--- src/rtl/seg7_scan_ctrl.sv ---
// seg7_scan_ctrl
//   Time-multiplexed scan controller for a multi-digit 7-segment display that
//   shares a single BCD7 decoder. Each digit slot is DIV cycles long: BLANK
//   dark cycles (anti-ghosting gap) followed by DIV-BLANK lit cycles. The
//   displayed value is double-buffered and only swapped at frame boundaries.
//
//   Optional feature: define SEG7_LZB_EN to enable leading-zero blanking.
//   Digit 0 is always lit.
//
// Parameters
//   DIGITS  number of digits scanned (2..8)
//   DIV     clock cycles per digit slot (>= 4)
//   BLANK   dark cycles at the start of each slot (1 <= BLANK < DIV)
//
// Ports
//   clk    system clock, rising edge
//   rst    asynchronous active-high reset
//   en     scan enable; 0 forces the display dark and restarts at digit 0
//   load   one-cycle strobe capturing din
//   din    BCD digits, din[3:0] is digit 0 (least significant)
//   bcd    nibble for the shared BCD7 decoder; 4'hF renders dark
//   an     active-low digit enables, at most one low
//   frame  one-cycle pulse on the last cycle of each full scan
module seg7_scan_ctrl #(
    parameter int unsigned DIGITS = 4,
    parameter int unsigned DIV    = 50000,
    parameter int unsigned BLANK  = 4
) (
    input  logic                  clk,
    input  logic                  rst,
    input  logic                  en,
    input  logic                  load,
    input  logic [4*DIGITS-1:0]   din,
    output logic [3:0]            bcd,
    output logic [DIGITS-1:0]     an,
    output logic                  frame
);

    localparam int unsigned TW = $clog2(DIV);
    localparam int unsigned IW = $clog2(DIGITS);

    localparam logic [TW-1:0] TICK_LAST  = TW'(DIV - 1);
    localparam logic [TW-1:0] BLANK_LAST = TW'(BLANK - 1);
    localparam logic [IW-1:0] IDX_LAST   = IW'(DIGITS - 1);

    typedef enum logic [1:0] {
        ST_IDLE,
        ST_BLANK,
        ST_SHOW
    } state_t;

    state_t              state, state_nxt;
    logic [TW-1:0]       tick, tick_nxt;
    logic [IW-1:0]       idx, idx_nxt;

    logic [4*DIGITS-1:0] hold;
    logic [4*DIGITS-1:0] disp;
    logic                pend;

    logic                boundary;
    logic                lit;

    // Last lit cycle of the last digit: frame pulse and buffer swap point.
    assign boundary = (state == ST_SHOW) && (tick == TICK_LAST) && (idx == IDX_LAST);

    // State register
    always_ff @(posedge clk or posedge rst) begin
        if (rst) begin
            state <= ST_IDLE;
            tick  <= '0;
            idx   <= '0;
        end else begin
            state <= state_nxt;
            tick  <= tick_nxt;
            idx   <= idx_nxt;
        end
    end

    // Next-state logic; tick runs through the whole slot, BLANK and SHOW alike.
    always_comb begin
        state_nxt = state;
        tick_nxt  = tick;
        idx_nxt   = idx;
        if (!en) begin
            state_nxt = ST_IDLE;
            tick_nxt  = '0;
            idx_nxt   = '0;
        end else begin
            unique case (state)
                ST_IDLE: begin
                    state_nxt = ST_BLANK;
                    tick_nxt  = '0;
                    idx_nxt   = '0;
                end
                ST_BLANK: begin
                    tick_nxt = tick + 1'b1;
                    if (tick == BLANK_LAST) begin
                        state_nxt = ST_SHOW;
                    end
                end
                ST_SHOW: begin
                    if (tick == TICK_LAST) begin
                        state_nxt = ST_BLANK;
                        tick_nxt  = '0;
                        idx_nxt   = (idx == IDX_LAST) ? '0 : idx + 1'b1;
                    end else begin
                        tick_nxt = tick + 1'b1;
                    end
                end
                default: begin
                    state_nxt = ST_IDLE;
                    tick_nxt  = '0;
                    idx_nxt   = '0;
                end
            endcase
        end
    end

    // Display double buffer. A load that lands on the swap point or while
    // idle bypasses the capture buffer, since no frame is in progress to tear.
    always_ff @(posedge clk or posedge rst) begin
        if (rst) begin
            hold <= '0;
            disp <= '0;
            pend <= 1'b0;
        end else begin
            if (load && (boundary || state == ST_IDLE)) begin
                disp <= din;
                pend <= 1'b0;
            end else begin
                if (boundary && pend) begin
                    disp <= hold;
                    pend <= 1'b0;
                end
                if (load) begin
                    hold <= din;
                    pend <= 1'b1;
                end
            end
        end
    end

`ifdef SEG7_LZB_EN
    // lz[k] is set when digit k and every more significant digit are zero.
    logic [DIGITS-1:0] lz;

    always_comb begin
        logic upper_zero;
        upper_zero = 1'b1;
        lz         = '0;
        for (int unsigned k = 0; k < DIGITS; k++) begin
            upper_zero            = upper_zero && (disp[4*(DIGITS-1-k) +: 4] == 4'h0);
            lz[DIGITS-1-k]        = upper_zero;
        end
    end

    assign lit = (idx == '0) || !lz[idx];
`else
    assign lit = 1'b1;
`endif

    // Output decode from registered state only.
    always_comb begin
        an    = '1;
        bcd   = 4'hF;
        frame = boundary;
        if (state == ST_SHOW && lit) begin
            an[idx] = 1'b0;
            bcd     = disp[4*idx +: 4];
        end
    end

endmodule

--- config.mk ---
export PLATFORM = asap7
export DESIGN_NAME = seg7_scan_ctrl
export DESIGN_NICKNAME = d
export VERILOG_FILES = /design/src/rtl/seg7_scan_ctrl.sv
export SDC_FILE = /design/constraint.sdc
export NUM_CORES = 1
export LEC_CHECK = 0
export BUFFER_PORTS_ARGS = -buffer_cell BUFx4_ASAP7_75t_R
export CORE_UTILIZATION = 55
export CORNER = WC
export CTS_CLUSTER_SIZE = 12
export DETAILED_ROUTE_END_ITERATION = 6
export PLACE_DENSITY = 0.76
export SLEW_MARGIN = 40
export SYNTH_ARGS = -nofsm -noshare
export SYNTH_HDL_FRONTEND = slang
export SYNTH_SLANG_ARGS = --single-unit
--- constraint.sdc ---
# times in ps, capacitances in fF
create_clock -name clk -period 1100 [get_ports clk]
set_input_delay 165 -clock clk [delete_from_list [all_inputs] [get_ports clk]]
set_output_delay 165 -clock clk [all_outputs]
set_load 10 [all_outputs]
==> run metrics, run 1 <==
outcome=complete, no violations; share of layout cells above drive strength 1=30.8%; DR vias/cell=7.12; H-tree depth=2; CTS Buf Count=5; Worst R2R Path Depth=7; largest net degree at the start of global routing=36; Placement Rows=33; Initial Util=56.5%; sequential share of the synthesized area=44.0%; Hold Fails Final Rpt=0; port bufs=28; maxcap violations=0; WL/cell=1.88 um; worst hold path class=in2reg; DR WL M3=408 um; critical path class=reg2out; main combinational cell family by area after synthesis=compound AO/OA/AOI/OAI gates; antenna cells=0; synthesized-area fraction occupied by adder cells=0%; IO Pins=29; largest area contributor in the netlist=DFFASRHQNx1; Remaining Overflow, GRT=0; endpoints failing setup=0; Cells after Synth=299; Core Util, Final=65.4%; Slew HR=46.5%; WL M4=72 um; flop and latch count out of synthesis=53; Tcrit/Tclk final=66.0%; complex-gate fraction of the synthesized area=29.8%; setup TNS=0 ps; final worst path period need=726 ps; R2R Setup Slk=463 ps; Worst Tran Pin Value=171 ps; final worst clock skew=10.1 ps; area share of the largest cell type after synthesis=44.0%; Filler cells=446; top post-synthesis cells by area=DFFASRHQNx1 44%, OA31x2 8.1%, AOI221x1 7.1%, AO21x1 6.7%, NAND2x1 4.4%; die area=124 um2; total core area=80.8 um2; Worst Hold End=disp[0]; Peak VDD IR=0.000684 V; Initial DRC Count=78; RePlAce Congestion=0.553; Slew Limit Fails=0; DR vias=3156; nature of the critical path startpoint=register; Die Y=11.1 um; critical path peak fanout=19; M2 WL=337 um; CP arrival=561 ps; detailed-route DRC error count=0; post-CTS setup buffer count=0; area grow syn2layout=15.8%; CTS Sinks=53; total track usage=8.65%; Mapped Avg Cell Area=0.153 um2; Worst R2R End=hold[3]; HP Start=din[0]; RSZ-0062 raised after global routing=no; first-pass GRT wire length=1.39 mm; final instance area=52.9 um2; Clock transition at path regs=81 ps; Static Leak=481 nW; Yosys warning count=1; CTS tree=done; xor/xnor share of the synthesized area=1.40%; CP required=935 ps; vias in the first global route=2855; DP Area=51.9 um2; Final ANT Viol Nets=0; total power=0.103 mW; r2r startpoint=tick[0]; CTS max path bufs=2; simple-gate portion of the synthesized area=17.1%; final WL=834 um; Final nets=396; CTS Hold Bufs=0; HPWL after DPL=591 um; Pwr Density=1950 mW/mm2; clock root buffer=BUFx2; post-CTS sizing=0; die extent in x=11.1 um; fmax=1380 MHz; Syn Std Cell Area=45.7 um2; TritonRoute pass-1 iters=3; Worst-Skew Late Latency=90 ps; Yosys cell types=27; hold path depth=2; Setup crit end kind=output pin
==> layout make-up <==
type | instances | area, um2 | share of cell area, %
tap | 66 | 1.92 | 3.64
timing repair buffer | 42 | 4.27 | 8.08
clock inverter | 2 | 0.204 | 0.386
tie | 53 | 2.32 | 4.38
multi-input combinational | 189 | 22.1 | 41.8
inverter | 32 | 1.41 | 2.67
clock buffer | 6 | 0.569 | 1.07
sequential | 53 | 20.1 | 38.0
==> registers in the layout (all words and copies together), names as in the netlist <==
name,flops
disp,16
hold,16
tick,16
idx,2
state,2
pend,1
==> metrics by stage <==
step / instances / hold slack (ps) / worst slack, ps
detailed placement: 433 / 107 / 478
finish: 443 / 101 / 374
CTS: 441 / 97.5 / 374
global placement: 424 / 105 / 465
floorplan: 351 / 102 / 497
global route: 443 / 92.8 / 356
==> layer usage <==
layer	up-vias	share of wire, %	GRT usage (%)
M5	0	1.8	1.97
M1	1166	-	-
M7	-	0	0
M4	17	8.6	1.73
M6	0	0	0
M3	187	49	17.2
M2	1786	40	21.4
==> cell families after synthesis <==
logic type	Yosys count
simple gates	84
compound gates	101
other cells	1
xor+xnor	4
buf+inv	56
flops	53
==> cell usage in the layout, fill, tap and decap left out, types with 3 or more instances in the layout <==
master and n:
BUFx2 8, TIEHIx1 53, AND2x2 10, BUFx4 28
AOI221x1 16, OR3x1 11, AO21x1 35, AND3x1 13
OA211x2 8, OR4x1 3, OR2x2 6, OR5x1 5
XOR2x2 4, DFFASRHQNx1 53, OAI21x1 3, BUFx3 7
BUFx6f 4, AND4x1 4, OA31x2 17, NAND2x1 23
NOR2x1 4, INVx1 31, OA21x2 19, AND5x1 3
==> how the worst max path moves through the flow <==
stage / start / end / slack (ps) / depth (start not counted)
2_1_floorplan: idx[1] / frame / 497 / 6
3_3_place_gp: idx[1] / hold[1] / 465 / 6
3_5_place_dp: tick[0] / hold[3] / 478 / 7
4_1_cts: tick[0] / frame / 374 / 5
5_1_grt: tick[0] / frame / 356 / 5
6_report: tick[0] / frame / 374 / 5
==> report_power, final <==
part           switching, mW  internal (mW)
clock network         0.0150        0.00773
logic                 0.0136         0.0175
registers            0.00521         0.0439
total                 0.0337         0.0691
==> worst max-delay path: stages, from the launching register on <==
cell and delay (ps):
DFFASRHQNx1 147, OR4x1 88, OR2x2 91, OR3x1 58
INVx1 25, BUFx4 59
==> Yosys cell counts (all sizes together) <==
| library cell | count |
|---|---|
| AND2 | 10 |
| AND3 | 13 |
| AND4 | 4 |
| AND5 | 3 |
| AO21 | 35 |
| AO32 | 2 |
| AOI21 | 1 |
| AOI221 | 16 |
| BUF | 24 |
| DFFASRHQN | 53 |
| INV | 32 |
| NAND2 | 23 |
| NAND3 | 1 |
| NOR2 | 4 |
| NOR3 | 1 |
| OA21 | 19 |
| OA211 | 8 |
| OA31 | 17 |
| OAI21 | 3 |
| OR2 | 6 |
| OR3 | 11 |
| OR4 | 3 |
| OR5 | 5 |
| TIEHI | 1 |
| XOR2 | 4 |
(Power assumes the default switching activity.)
==> run 2: changes to the inputs <==
Clock period 1100 ps to 720 ps, I/O delays scaled along.
==> run metrics, run 2 (same netlist as run 1, synthesis figures left out) <==
final worst path period need=681 ps; WL/cell=1.88 um; vias in the first global route=2837; RSZ-0062 raised after global routing=no; detailed-route DRC error count=0; Worst-Skew Late Latency=88 ps; setup TNS=0 ps; post-CTS setup buffer count=0; Clock transition at path regs=71 ps; Worst R2R Path Depth=7; DR vias/cell=6.95; CP Cell Sequence=AND5x1, NAND3x1, BUFx2, OR3x1, INVx1, BUFx4; Filler cells=429; die area=124 um2; DR vias=3107; largest net degree at the start of global routing=36; post-CTS sizing=0; clock root buffer=BUFx2; TritonRoute pass-1 iters=4; maxcap violations=0; share of layout cells above drive strength 1=31.2%; first-pass GRT wire length=1.37 mm; final WL=839 um; Pwr Density=2920 mW/mm2; Setup crit end kind=output pin; CTS Buf Count=5; CTS max path bufs=2; final worst clock skew=11.2 ps; Worst Tran Pin Value=158 ps; most frequent cells in the layout=53 x DFFASRHQNx1, 53 x TIEHIx1, 35 x AO21x1; Core Util, Final=65.6%; FF+latch area=20.1 um2; CP max stage delay=125 ps; Peak VDD IR=0.00112 V; antenna cells=0; port bufs=28; R2R Setup Slk=142 ps; Remaining Overflow, GRT=0; outcome=complete, no violations; critical path peak fanout=10; total track usage=8.54%; H-tree depth=2; Tcrit/Tclk final=94.6%; total core area=80.8 um2; CTS tree=done; critical path class=reg2out; Final ANT Viol Nets=0; Final nets=400; Hold Slack=34.3 ps; Worst R2R End=hold[12]; r2r startpoint=tick[0]; Placement Rows=33; Slew Limit Fails=0; CTS Sinks=53; Initial Util=56.5%; Die Y=11.1 um; Initial DRC Count=79; die extent in x=11.1 um; endpoints failing setup=0; HPWL after DPL=626 um; fin cells=447; total power=0.155 mW; CP required=612 ps; Worst setup startpoint=tick[5]; placed cell count=437; IO Pins=29; area of the multi-input gates=22.1 um2; fmax=1470 MHz; Top Registers=disp: 16 flops, hold: 16 flops, tick: 16 flops; Hold Fails Final Rpt=0; critical path's slowest cell=DFFASRHQNx1; CP arrival=573 ps; CTS Hold Bufs=0; Slew HR=50.7%; area grow syn2layout=16.0%; RePlAce Congestion=0.533; Static Leak=479 nW; worst hold path class=in2async; nature of the critical path startpoint=register
[run 2: report_power, final]
| group | total (mW) | leakage [nW] | internal, mW | switching [mW] |
|---|---|---|---|---|
| clock network | 0.0316 | 10.0 | 0.0108 | 0.0207 |
| registers | 0.0753 | 119 | 0.0670 | 0.00811 |
| logic | 0.0482 | 350 | 0.0269 | 0.0210 |
| total | 0.155 | 479 | 0.105 | 0.0498 |
[run 2: how the worst max path moves through the flow]
stage,end,slack [ps],depth (start not counted)
after floorplan,frame,174,6
after global placement,frame,156,6
after detailed placement,frame,152,6
after CTS,frame,38,6
after global routing,frame,14,6
final,frame,39,6
[run 2: worst max-delay path, delay by kind of cell (launching register included)]
family | cells | cell delay (ps)
buf+inv | 3 | 157
simple gates | 3 | 203
flops | 1 | 125
[run 2: final cells by class]
cell class	count	area share, %
multi-input combinational	189	41.7
tie	53	4.37
clock buffer	7	1.16
tap	66	3.63
inverter	32	2.67
timing repair buffer	46	8.45
sequential	53	37.9
clock inverter	1	0.138
[run 2: metal layers]
metal	vias to the layer above	GRT usage [%]	wire, um
M1	1174	-	-
M2	1732	22.3	348
M3	186	16.0	390
M4	15	1.89	85
M5	0	1.76	14
M6	0	0	0
M7	-	0	0
[run 2: stage by stage]
stage | setup WS [ps] | cell area [um2]
global placement | 156 | 51.1
CTS | 38.5 | 52.8
floorplan | 174 | 48.0
global route | 14.0 | 53.0
finish | 38.7 | 53.0
detailed placement | 152 | 52.1
==> run 3: changes to the inputs <==
Settings changed: CORE_UTILIZATION 55 to 45, PLACE_DENSITY 0.76 to not set.
==> run metrics, run 3 (same netlist as run 1, synthesis figures left out) <==
outcome=complete, no violations; Net Switching=0.0497 mW; Worst Tran Pin Value=174 ps; Pwr Density=2940 mW/mm2; Static Leak=459 nW; CP max stage delay=145 ps; share of layout cells above drive strength 1=29.9%; placed cell count=438; Initial DRC Count=59; final worst path period need=661 ps; total core area=100 um2; CP arrival=553 ps; Filler cells=548; Final ANT Viol Nets=0; CP Cell Sequence=OR4x1, OR2x2, OR3x1, INVx1, BUFx4; setup TNS=0 ps; CTS Buf Count=5; Hold Fails Final Rpt=0; CTS Hold Bufs=0; die area=146 um2; FF+latch area=20.1 um2; post-CTS setup buffer count=0; clock root buffer=BUFx2; critical path class=reg2out; fmax=1510 MHz; Hold Slack=46.0 ps; Slew HR=45.6%; critical path peak fanout=19; CTS tree=done; Slew Limit Fails=0; Clk pwr share=20.6%; dominant delay contributor by cell family on the critical path=simple AND/OR/NAND/NOR gates; CP required=612 ps; CTS max path bufs=2; detailed-route DRC error count=0; sw frac=32.2%; DP Area=51.6 um2; Die Y=12.1 um; total track usage=7.38%; Initial Util=45.5%; antenna cells=0; fin cells=448; WL/cell=1.89 um; fin worst setup slack=58.5 ps; CTS Sinks=53; Internal=0.104 mW; final instance area=52.5 um2; Comb pwr share=30.8%; nature of the critical path startpoint=register; H-tree depth=2; die extent in x=12.1 um; most frequent cells in the layout=53 x DFFASRHQNx1, 53 x TIEHIx1, 35 x AO21x1; WP buf/inv=2; area of the multi-input gates=22.1 um2; Setup crit end kind=output pin; DR vias=3034; TritonRoute pass-1 iters=4; Final nets=393; Worst-Skew Late Latency=90 ps; Peak VDD IR=0.00130 V; Remaining Overflow, GRT=0; Tcrit/Tclk final=91.9%; DR vias/cell=6.77; RePlAce Congestion=0.525; HPWL after DPL=604 um; Clock transition at path regs=75 ps; largest net degree at the start of global routing=36; endpoints failing setup=0; area grow syn2layout=14.9%; worst hold path class=in2reg; vias in the first global route=2902; critical path's slowest cell=DFFASRHQNx1; first-pass GRT wire length=1.41 mm; final worst clock skew=11.7 ps; pre-CTS setup slack=153 ps; Placement Rows=37; Seq pwr share=48.6%; post-CTS sizing=0; Top Registers=disp: 16 flops, hold: 16 flops, tick: 16 flops; RSZ-0062 raised after global routing=no; port bufs=28; maxcap violations=0; final WL=845 um; IO Pins=29
run 3: stage by stage:
stage          power [mW]  util (%)
3_3_place_gp        0.123      51.3
3_5_place_dp        0.124      51.5
5_1_grt             0.161      52.3
2_1_floorplan       0.117         -
4_1_cts             0.155      52.2
6_report            0.154      52.3
run 3: cell type report:
class | instances | area share (%)
clock buffer | 6 | 1.03
clock inverter | 2 | 0.305
inverter | 32 | 2.69
multi-input combinational | 189 | 42.1
sequential | 53 | 38.3
tap | 74 | 4.11
tie | 53 | 4.42
timing repair buffer | 39 | 7.11
run 3: routing by layer:
metal / wire length [um] / track usage [%] / vias up
M1: - / - / 1160
M2: 359 / 17.7 / 1724
M3: 412 / 14.7 / 129
M4: 54 / 2.03 / 21
M5: 19 / 1.84 / 0
M6: 0 / 0 / 0
M7: 0 / 0 / -
run 3: worst paths after layout:
path,start,end,slack (ps),cells after the start
min in group asynchronous,rst,tick[12],50,2
min reg2reg,tick[4],tick[4],105,2
min,din[9],disp[9],46,2
max in group asynchronous,rst,disp[3],508,3
max reg2reg,tick[0],tick[14],119,7
max,tick[0],frame,59,5
run 3: power by group through the flow:
stage / Combinational [mW] / Clock, mW / Sequential [mW]
floorplan: 0.0428 / 0 / 0.0747
global placement: 0.0463 / 0 / 0.0766
finish: 0.0475 / 0.0318 / 0.0749
CTS: 0.0472 / 0.0328 / 0.0750
global route: 0.0503 / 0.0348 / 0.0758
detailed placement: 0.0469 / 0 / 0.0767
